`src/rtl/amp_gain_ctrl_pkg.sv`:
```
// Shared gain table, index type and saturation helper for the amplifier gain stage.
package amp_pkg;

   localparam int STEPS_MAX = 8;
   localparam int TBL_W     = 5;

   typedef logic [2:0] gain_idx_t;

   // Entry 0 is the LSB group. Entries past the populated steps are unity gain.
   localparam logic [STEPS_MAX-1:0][TBL_W-1:0] GAIN_TABLE = {
      5'd1, 5'd1, 5'd1, 5'd8, 5'd6, 5'd4, 5'd2, 5'd1
   };

   // Table lookup. An index at or beyond the configured step count falls back to gain 1.
   function automatic logic [TBL_W-1:0] gain_lookup(input gain_idx_t idx, input int steps);
      logic [TBL_W-1:0] g;
      g = 5'd1;
      if (int'(idx) < steps) g = GAIN_TABLE[idx];
      return g;
   endfunction

   // Clamp a signed value into the two's-complement range of the given width.
   function automatic logic signed [63:0] sat_signed(input logic signed [63:0] value,
                                                     input int width);
      logic signed [63:0] max_v;
      logic signed [63:0] min_v;
      logic signed [63:0] res;
      max_v = (64'sd1 <<< (width - 1)) - 64'sd1;
      min_v = -(64'sd1 <<< (width - 1));
      res   = value;
      if (value > max_v)      res = max_v;
      else if (value < min_v) res = min_v;
      return res;
   endfunction

endpackage

```
`src/rtl/amp_gain_ctrl_btn_edge_sync.sv`:
```
// Brings a raw, asynchronous button into the clock domain and emits one pulse per press.
module btn_edge_sync (
   input  logic clk,
   input  logic rst_n,
   input  logic btn_i,
   output logic pulse_o
);

   logic meta_q;
   logic sync_q;
   logic prev_q;

   // Two-flop synchroniser followed by a one-cycle history flop for edge detection.
   always_ff @(posedge clk or negedge rst_n) begin
      if (!rst_n) begin
         meta_q <= 1'b0;
         sync_q <= 1'b0;
         prev_q <= 1'b0;
      end else begin
         meta_q <= btn_i;
         sync_q <= meta_q;
         prev_q <= sync_q;
      end
   end

   // A held button only produces a pulse on its first synchronised cycle.
   assign pulse_o = sync_q & ~prev_q;

endmodule

```
`src/rtl/amp_gain_ctrl.sv`:
```
// Button-stepped multi-channel gain stage: gain index control, two-stage sample pipeline,
// per-channel multiply with optional saturation and a sticky clip flag.
module amp_gain_ctrl
   import amp_pkg::*;
#(
   parameter int DATA_W = 16,
   parameter int CH     = 2,
   parameter int GAIN_W = 5,
   parameter int STEPS  = 5,
   parameter int OUT_W  = 16,
   parameter int SAT_EN = 1
) (
   input  logic                  clk,
   input  logic                  rst_n,
   input  logic                  btn_up,
   input  logic                  btn_dn,
   input  logic                  mute,
   input  logic                  in_valid,
   input  logic [CH*DATA_W-1:0]  in_data,
   output logic                  out_valid,
   output logic [CH*OUT_W-1:0]   out_data,
   output logic [2:0]            gain_idx,
   output logic                  sat_flag
);

   localparam int        PROD_W  = DATA_W + GAIN_W + 1;
   localparam gain_idx_t IDX_MAX = gain_idx_t'(STEPS - 1);

   logic                 up_pulse;
   logic                 dn_pulse;
   gain_idx_t            idx_q;
   gain_idx_t            idx_d;

   logic                 v1_q;
   logic [CH*DATA_W-1:0] smp_q;
   logic [GAIN_W-1:0]    gain_q;
   logic                 mute_q;

   logic [CH*OUT_W-1:0]  res_d;
   logic [CH-1:0]        clip_d;

   logic                 v2_q;
   logic [CH*OUT_W-1:0]  out_q;
   logic                 sat_q;

   btn_edge_sync u_sync_up (
      .clk     (clk),
      .rst_n   (rst_n),
      .btn_i   (btn_up),
      .pulse_o (up_pulse)
   );

   btn_edge_sync u_sync_dn (
      .clk     (clk),
      .rst_n   (rst_n),
      .btn_i   (btn_dn),
      .pulse_o (dn_pulse)
   );

   // Saturating index step; opposing presses in the same cycle cancel.
   always_comb begin
      idx_d = idx_q;
      if (up_pulse && !dn_pulse && (idx_q < IDX_MAX)) begin
         idx_d = idx_q + 3'd1;
      end else if (dn_pulse && !up_pulse && (idx_q != 3'd0)) begin
         idx_d = idx_q - 3'd1;
      end
   end

   // Gain index register.
   always_ff @(posedge clk or negedge rst_n) begin
      if (!rst_n) idx_q <= '0;
      else        idx_q <= idx_d;
   end

   // Stage 1: capture samples together with the gain and mute in force for them, so a
   // gain change never lands between the channels of one sample.
   always_ff @(posedge clk or negedge rst_n) begin
      if (!rst_n) begin
         v1_q   <= 1'b0;
         smp_q  <= '0;
         gain_q <= '0;
         mute_q <= 1'b0;
      end else begin
         v1_q <= in_valid;
         if (in_valid) begin
            smp_q  <= in_data;
            gain_q <= GAIN_W'(gain_lookup(idx_q, STEPS));
            mute_q <= mute;
         end
      end
   end

   for (genvar c = 0; c < CH; c++) begin : g_ch
      logic signed [DATA_W-1:0] smp;
      logic signed [PROD_W-1:0] prod;

      assign smp  = $signed(smp_q[c*DATA_W +: DATA_W]);
      // Gain is unsigned; the zero MSB keeps it positive in the signed multiply.
      assign prod = PROD_W'(smp) * PROD_W'($signed({1'b0, gain_q}));

      if (SAT_EN != 0) begin : g_sat
         logic signed [63:0] prod_ext;
         logic signed [63:0] sat_v;
         assign prod_ext = 64'(prod);
         assign sat_v    = sat_signed(prod_ext, OUT_W);
         assign res_d[c*OUT_W +: OUT_W] = sat_v[OUT_W-1:0];
         assign clip_d[c]               = (sat_v != prod_ext);
      end else begin : g_trunc
         assign res_d[c*OUT_W +: OUT_W] = OUT_W'(prod);
         assign clip_d[c]               = 1'b0;
      end
   end

   // Stage 2: register the gained result; out_data holds between valid samples. A muted
   // sample never reaches the output, so it cannot raise the clip flag.
   always_ff @(posedge clk or negedge rst_n) begin
      if (!rst_n) begin
         v2_q  <= 1'b0;
         out_q <= '0;
         sat_q <= 1'b0;
      end else begin
         v2_q <= v1_q;
         if (v1_q) begin
            out_q <= mute_q ? '0 : res_d;
            if (!mute_q && (|clip_d)) sat_q <= 1'b1;
         end
      end
   end

   assign out_valid = v2_q;
   assign out_data  = out_q;
   assign gain_idx  = idx_q;
   assign sat_flag  = sat_q;

endmodule

```
`config.mk`:
```
export PLATFORM = ihp-sg13g2
export DESIGN_NAME = amp_gain_ctrl
export DESIGN_NICKNAME = d
export VERILOG_FILES = /design/src/rtl/amp_gain_ctrl_pkg.sv /design/src/rtl/amp_gain_ctrl_btn_edge_sync.sv /design/src/rtl/amp_gain_ctrl.sv
export SDC_FILE = /design/constraint.sdc
export NUM_CORES = 1
export LEC_CHECK = 0
export ABC_AREA = 1
export BUFFER_PORTS_ARGS = -buffer_cell sg13g2_buf_2
export CAP_MARGIN = 20
export CORE_AREA = 22 22 223 226
export CTS_CLUSTER_DIAMETER = 120
export DETAILED_ROUTE_END_ITERATION = 16
export DIE_AREA = 0 0 245 248
export PLACE_DENSITY = 0.54
export SYNTH_ARGS = -nofsm -noshare
export SYNTH_HDL_FRONTEND = slang
export SYNTH_SLANG_ARGS = --single-unit
```
`constraint.sdc`:
```
create_clock -name clk -period 3.1 [get_ports clk]
set_input_delay 0.31 -clock clk [delete_from_list [all_inputs] [get_ports clk]]
set_output_delay 0.31 -clock clk [all_outputs]
set_load 0.05 [all_outputs]
```
==> key figures, run 1 <==
Yosys
  – Cell area after synthesis: 0.0140 mm^2
  – Yosys Warn Count: 1
  – Number of synthesized register bits: 81
  – Mapped Cells: 1180
  – Top FF cell, synth: dfrbpq_1
  – Yosys top cell area share: 28.4%
  – Top post-synthesis cells by area: dfrbpq_1 (28%), nand2_1 (15%), xnor2_1 (7.8%)
  – Netlist cell types: 29
  – Register area share after synthesis: 28.4%
  – Synth area leader: dfrbpq_1
  – Syn Nets: 1218
  – Syn_area_per_cell: 11.9 um^2

Placed design
  – Buffers on Ports: 74
  – Hpwl dp: 22900 um
  – RePlAce Congestion: 0.498

STA
  – Clock period minus worst slack: 2.95 ns
  – Total Neg Setup Slack: 0 ns
  – Worst-Margin Slew: 0.333 ns
  – Final setup violation count: 0
  – Final Max Tran Viols: 0
  – Hold Vio Cnt, Final: 0
  – RSZ-0062 raised after global routing: yes
  – Worst rel slew slack: 86.7%
  – Worst clock skew: 0.00550 ns
  – F_max: 0.339 GHz
  – Pins over their fanout limit: 1
  – Tcrit/Tclk final: 95.2%
  – Hold WS: 0.0931 ns

Critical path
  – R2R Setup Slk: 0.15 ns
  – Worst setup SP type: flip-flop
  – Most used cell, CP: nand2_2
  – Worst reg2reg path depth: 30
  – Worst EP arrival: 3.14 ns
  – Critical path's largest stage delay: 0.25 ns
  – Crit. End Element: flip-flop
  – Critical path required time: 3.29 ns
  – Critical path class: flip-flop to flip-flop
  – Slowest cell on the critical path: dfrbpq_2
  – RR Endpoint: out_data[29]
  – Critical path startpoint: gain_q[2]
  – FF-to-FF Start: gain_q[2]
  – Crit Path Max Fanout: 6
  – Capture point of the worst path: out_data[29]

CTS
  – Root buffer cell: buf_8
  – Reg clk slew, reported paths: 0.03 ns
  – Clock Path Buffers: 2
  – H-tree levels: 4
  – Skew-Pair Late Insertion Delay: 0.30 ns
  – Post-CTS Hold Buffers: 0
  – CTS Buf Count: 17
  – Clock Sinks: 81
  – CTS tree: built

Global routing
  – Vias in the first global route: 7230
  – First-pass GRT wire length: 44200 um
  – Largest net degree at the start of global routing: 17
  – GRT Total Usage: 6.15%
  – Total grt overflow: 0
  – Initial antenna violation count: 0

Floorplan
  – Area of the core: 0.0402 mm^2
  – Starting density of the core: 34.8%
  – IO Count: 75
  – # Taps: 0
  – DIE HEIGHT: 248 um
  – Die area: 0.0608 mm^2
  – Rows: 53
  – Horiz. Die Dim: 245 um

Final layout
  – Final #Nets: 1428
  – Share of cells above drive strength 1: 18.4%
  – P&R area growth vs syn: 18.9%
  – N_diodes: 0

Drt
  – DRT Wirelength: 29000 um
  – Post-DRT Antenna Nets: 0
  – WL/cell: 20.6 um
  – Initial DRC count: 259
  – DRC: 0
  – Vias: 7519
  – Pre-Repair DR Iteration Count: 4
  – Post-DR vias/cell: 5.36

Hold path
  – Worst hold path class: primary input to flip-flop

Pwr
  – Overall power: 7.54 mW
  – Power Dens Cells: 453 mW/mm^2
  – Leakage: 1550 nW
  – Worst VDD drop: 10.1 mV

Run
  – Max Cap Viol: 0

Outcome
  – Status: finished, violations left
  – Failing checks: fanout limit
==> cells in the mapped netlist (all sizes together), types with 5 or more instances <==
master / number
o21ai: 71
and2: 12
a22oi: 14
nand2: 356
dfrbpq: 81
a21o: 5
buf: 32
mux2: 26
xor2: 52
inv: 166
or2: 9
xnor2: 75
nor2b: 35
nand2b: 29
a21oi: 52
nand3: 87
nor2: 70
==> final cells by class <==
class	count	area, um^2
clock buffer	17	749
clock inverter	15	81.6
fill	2626	23600
inverter	166	918
multi-input combinational	900	8830
sequential	81	3980
timing repair buffer	224	2070
==> where the power goes <==
part / total (mW) / internal (mW) / switching (mW)
Sequential: 1.88 / 1.74 / 0.142
Combinational: 4.46 / 1.88 / 2.58
Clock: 1.19 / 0.787 / 0.406
==> worst min path at each step <==
| stage | start | end | slack [ns] | cells past startpoint |
|---|---|---|---|---|
| final | btn_dn | u_sync_dn.meta_q | 0.09 | 1 |
| after global placement | u_sync_dn.meta_q | u_sync_dn.sync_q | 0.18 | 0 |
| after CTS | btn_up | u_sync_up.meta_q | 0.05 | 1 |
| after global routing | btn_up | u_sync_up.meta_q | 0.04 | 1 |
| after detailed placement | u_sync_dn.meta_q | u_sync_dn.sync_q | 0.18 | 0 |
| after floorplan | u_sync_dn.meta_q | u_sync_dn.sync_q | 0.18 | 0 |
==> critical path, delay by kind of cell, from the launching register on <==
kind,cells,cell delay (ns)
flip-flops,1,0.25
AND/OR/NAND/NOR,15,1.08
XOR/XNOR,6,0.89
buffers and inverters,9,0.63
==> timing repair <==
action | CTS | global route
gates resized for setup | 0 | 98
setup buffers | 0 | 91
setup endpoints to repair | 0 | 31
==> stage by stage <==
step / instances / worst slack [ns] / utilization, % / instance area [um^2]
floorplan: 1180 / 0.511 / - / 14000
global placement: 1293 / 0.0714 / 36.8 / 14800
detailed placement: 1293 / 0.0162 / 36.8 / 14800
CTS: 1325 / 0.0201 / 38.9 / 15600
global route: 1403 / -0.144 / 41.4 / 16600
finish: 1403 / 0.149 / 41.4 / 16600
==> sequential cells by signal, summed over array words and instances (netlist names) <==
signal            flops
out_data             32
smp_q                32
gain_q                4
gain_idx              3
mute_q                1
out_valid             1
sat_flag              1
u_sync_dn.meta_q      1
u_sync_dn.prev_q      1
u_sync_dn.sync_q      1
u_sync_up.meta_q      1
u_sync_up.prev_q      1
u_sync_up.sync_q      1
v1_q                  1
==> layout by cell type (no fill, tap or decap) <==
cell type	Yosys	final
nand2_1	288	249
inv_1	165	175
buf_1	14	120
nand2_2	68	107
nand3_1	87	87
buf_2	4	87
xnor2_1	75	75
dfrbpq_1	81	73
o21ai_1	71	71
nor2_1	67	62
xor2_1	52	52
a21oi_1	52	49
nor2b_1	34	32
nand2b_1	28	28
mux2_1	26	26
buf_16	2	18
a22oi_1	14	14
and2_1	12	12
buf_8	6	12
or2_1	9	9
nor2_2	3	8
dfrbpq_2	0	8
a21o_1	5	5
inv_2	0	5
buf_4	6	4
nor3_1	4	3
nor2b_2	1	3
a21oi_2	0	3
nand3b_1	3	3
nand2b_2	1	1
nor3_2	0	1
inv_4	1	1
==> routing by layer <==
metal / wire length (um) / track usage (%) / up-vias
Metal1: - / - / 4157
Metal5: 7 / 0 / -
Metal2: 16100 / 15.4 / 3253
Metal3: 12200 / 9.79 / 107
Metal4: 612 / 0 / 2
==> logic make-up after synthesis <==
group           synth area share [%]
compound gates                  9.52
xor+xnor                        13.2
buf+inv                         9.87
flops                           28.4
mux                             3.37
simple gates                    35.7
Power figures use the tool's default switching activity.
==> run 2, diff against run 1 <==
- CORE_AREA: 22 22 223 226 -> 22 22 254 200
- DIE_AREA: 0 0 245 248 -> 0 0 276 222
==> key figures, run 2 (synthesis results as in run 1) <==
Outcome
  – Status: finished, violations left (unchanged)
  – Failing checks: fanout limit (unchanged)

Run
  – Max Cap Viol: 0 (unchanged)

Final layout
  – Commonest non-fill, non-tap cell in the layout: nand2_1 (unchanged)
  – Layout Cells excl Fill: 1358 (was 1403)
  – Most frequent cells in the layout: nand2_1 (260), inv_1 (171), nand2_2 (96) (was nand2_1 (249), inv_1 (175), buf_1 (120))
  – Share of cells above drive strength 1: 17.7% (was 18.4%)
  – Final core occ: 40.0% (was 41.4%)
  – N_diodes: 0 (unchanged)
  – Final #Nets: 1383 (was 1428)
  – P&R area growth vs syn: 15.3% (was 18.9%)

CTS
  – Root buffer cell: buf_8 (unchanged)
  – Clock Path Buffers: 2 (unchanged)
  – CTS Buf Count: 17 (unchanged)
  – CTS tree: built (unchanged)
  – Skew-Pair Late Insertion Delay: 0.30 ns (about the same)
  – Reg clk slew, reported paths: 0.03 ns (about the same)
  – Clock Sinks: 81 (unchanged)
  – H-tree levels: 4 (unchanged)
  – Post-CTS Hold Buffers: 0 (unchanged)

Critical path
  – Worst EP arrival: 3.06 ns (was 3.14 ns)
  – Critical path required time: 3.29 ns (about the same)
  – Crit. End Element: flip-flop (unchanged)
  – Critical path startpoint: gain_q[1] (was gain_q[2])
  – FF-to-FF Start: gain_q[1] (was gain_q[2])
  – R2R Setup Slk: 0.23 ns (was 0.15 ns)
  – Critical path class: flip-flop to flip-flop (unchanged)
  – Worst setup SP type: flip-flop (unchanged)
  – Crit Path Max Fanout: 8 (was 6)

STA
  – Final setup violation count: 0 (unchanged)
  – Hold Vio Cnt, Final: 0 (unchanged)
  – Worst rel slew slack: 84.8% (was 86.7%)
  – Tcrit/Tclk final: 92.6% (was 95.2%)
  – Worst clock skew: 0.00686 ns (was 0.00550 ns)
  – Pins over their fanout limit: 1 (unchanged)
  – Final setup margin: 0.231 ns (was 0.149 ns)
  – Clock period minus worst slack: 2.87 ns (was 2.95 ns)
  – Worst-Margin Slew: 0.381 ns (was 0.333 ns)
  – Final Max Tran Viols: 0 (unchanged)
  – Total Neg Setup Slack: 0 ns (unchanged)
  – F_max: 0.349 GHz (was 0.339 GHz)

Drt
  – WL/cell: 21.0 um (was 20.6 um)
  – DRC: 0 (unchanged)
  – Initial DRC count: 181 (was 259)
  – Post-DR vias/cell: 5.41 (was 5.36)
  – Post-DRT Antenna Nets: 0 (unchanged)
  – DRT Wirelength: 28500 um (was 29000 um)
  – Metal3 WL: 14200 um (was 12200 um)
  – Vias: 7344 (was 7519)
  – Pre-Repair DR Iteration Count: 4 (unchanged)
  – Wire length on Metal4: 239 um (was 612 um)
  – Metal2 Wirelength: 14100 um (was 16100 um)

Pwr
  – Sw frac: 41.7% (was 41.5%)
  – Leakage: 1570 nW (was 1550 nW)
  – Reg power frac: 25.7% (was 25.0%)
  – Clock network fraction of design power: 16.2% (was 15.8%)
  – Overall power: 7.30 mW (was 7.54 mW)
  – Worst VDD drop: 14.5 mV (was 10.1 mV)
  – Switching pwr: 3.04 mW (was 3.13 mW)
  – Internal power: 4.25 mW (was 4.41 mW)
  – Power Dens Cells: 453 mW/mm^2 (about the same)
  – Combinational share of power: 58.2% (was 59.2%)

Floorplan
  – Area of the core: 0.0403 mm^2 (was 0.0402 mm^2)
  – Rows: 46 (was 53)
  – Starting density of the core: 34.7% (was 34.8%)
  – # Taps: 0 (unchanged)
  – Die area: 0.0613 mm^2 (was 0.0608 mm^2)
  – DIE HEIGHT: 222 um (was 248 um)
  – Horiz. Die Dim: 276 um (was 245 um)
  – IO Count: 75 (unchanged)

Placed design
  – RePlAce Congestion: 0.516 (was 0.498)
  – Placed insts: 1299 (was 1293)
  – Buffers on Ports: 74 (unchanged)
  – DP Worst Slack: -0.0658 ns (was 0.0162 ns)
  – Hpwl dp: 23200 um (was 22900 um)

Global routing
  – Total grt overflow: 0 (unchanged)
  – First-pass GRT wire length: 44700 um (was 44200 um)
  – Most Crowded Layer GR: Metal2 (unchanged)
  – GRT Metal3 Usage: 11.7% (was 9.79%)
  – GRT Total Usage: 6.17% (was 6.15%)
  – Metal2 GRT Util: 13.1% (was 15.4%)
  – Vias in the first global route: 7659 (was 7230)
  – Initial antenna violation count: 0 (unchanged)
  – Largest net degree at the start of global routing: 17 (unchanged)
  – Metal4 Usage GRT: 0% (unchanged)

Hold path
  – Worst hold path class: primary input to flip-flop (unchanged)
  – Hold Crit Start: btn_up (was btn_dn)
-- run 2: changes by cell type in the layout (fill, tap and decap cells not counted), sizes merged --
| cell | before | now |
|---|---|---|
| buf | 241 | 196 |
-- run 2: through the flow --
step | area (um^2) | hold slack (ns)
2_1_floorplan | 14000 | 0.184
3_3_place_gp | 14800 | 0.184
3_5_place_dp | 14800 | 0.186
4_1_cts | 15700 | 0.0799
5_1_grt | 16100 | 0.0645
6_report | 16100 | 0.0973
-- run 2: what timing repair did --
item / in CTS / in global routing
endpoints found under the hold margin: 0 / 0
pin swaps: 0 / 42
setup buffers: 0 / 27
resized for setup: 1 / 74
endpoints found under the setup margin: 5 / 31
-- run 2: path summary, 6_finish.rpt --
kind                               endpoint  cells after the start
max                            out_data[26]                     26
min                        u_sync_up.meta_q                      1
max reg2reg                    out_data[26]                     26
min reg2reg                u_sync_up.sync_q                      0
max in group asynchronous          smp_q[4]                      4
min in group asynchronous         smp_q[23]                      1
-- run 2: critical path, cell delays in order (launching register included) --
cell and delay (ns):
dfrbpq_2 0.20, buf_8 0.09, buf_2 0.13, nand2_1 0.08, xor2_1 0.13, xnor2_1 0.14, xor2_1 0.17, xor2_1 0.17
xnor2_1 0.12, or2_1 0.11, nand3_1 0.10, nand2_2 0.06, nand3_1 0.17, nand2_2 0.08, nand3_1 0.09, nand2_2 0.05
nand2_2 0.05, nand2_2 0.04, xor2_1 0.08, nor2_1 0.08, nand3_1 0.12, nand2_2 0.12, buf_2 0.14, nand3_1 0.09
nand2_2 0.05, nand2_2 0.05, nand2_2 0.03
-- run 2: power by group through the flow --
stage | logic, mW | registers (mW) | clock network [mW]
after floorplan | 2.97 | 2.10 | 0
after global placement | 3.95 | 1.88 | 0
after global routing | 4.70 | 1.90 | 1.26
final | 4.25 | 1.87 | 1.18
after detailed placement | 3.99 | 1.88 | 0
after CTS | 4.00 | 1.87 | 1.21
-- run 2: final cells by class --
class,instances,area [um^2]
Clock buffer,17,749
Clock inverter,15,81.6
Fill cell,2697,24200
Inverter,166,925
Multi-Input combinational cell,900,8770
Sequential cell,81,3980
Timing Repair Buffer,179,1620
-- run 2: per-layer routing --
metal / part of all wire [%] / up-vias
Metal2: 49 / 3237
Metal4: 0.84 / 0
Metal3: 50 / 40
Metal5: 0 / -
Metal1: - / 4067
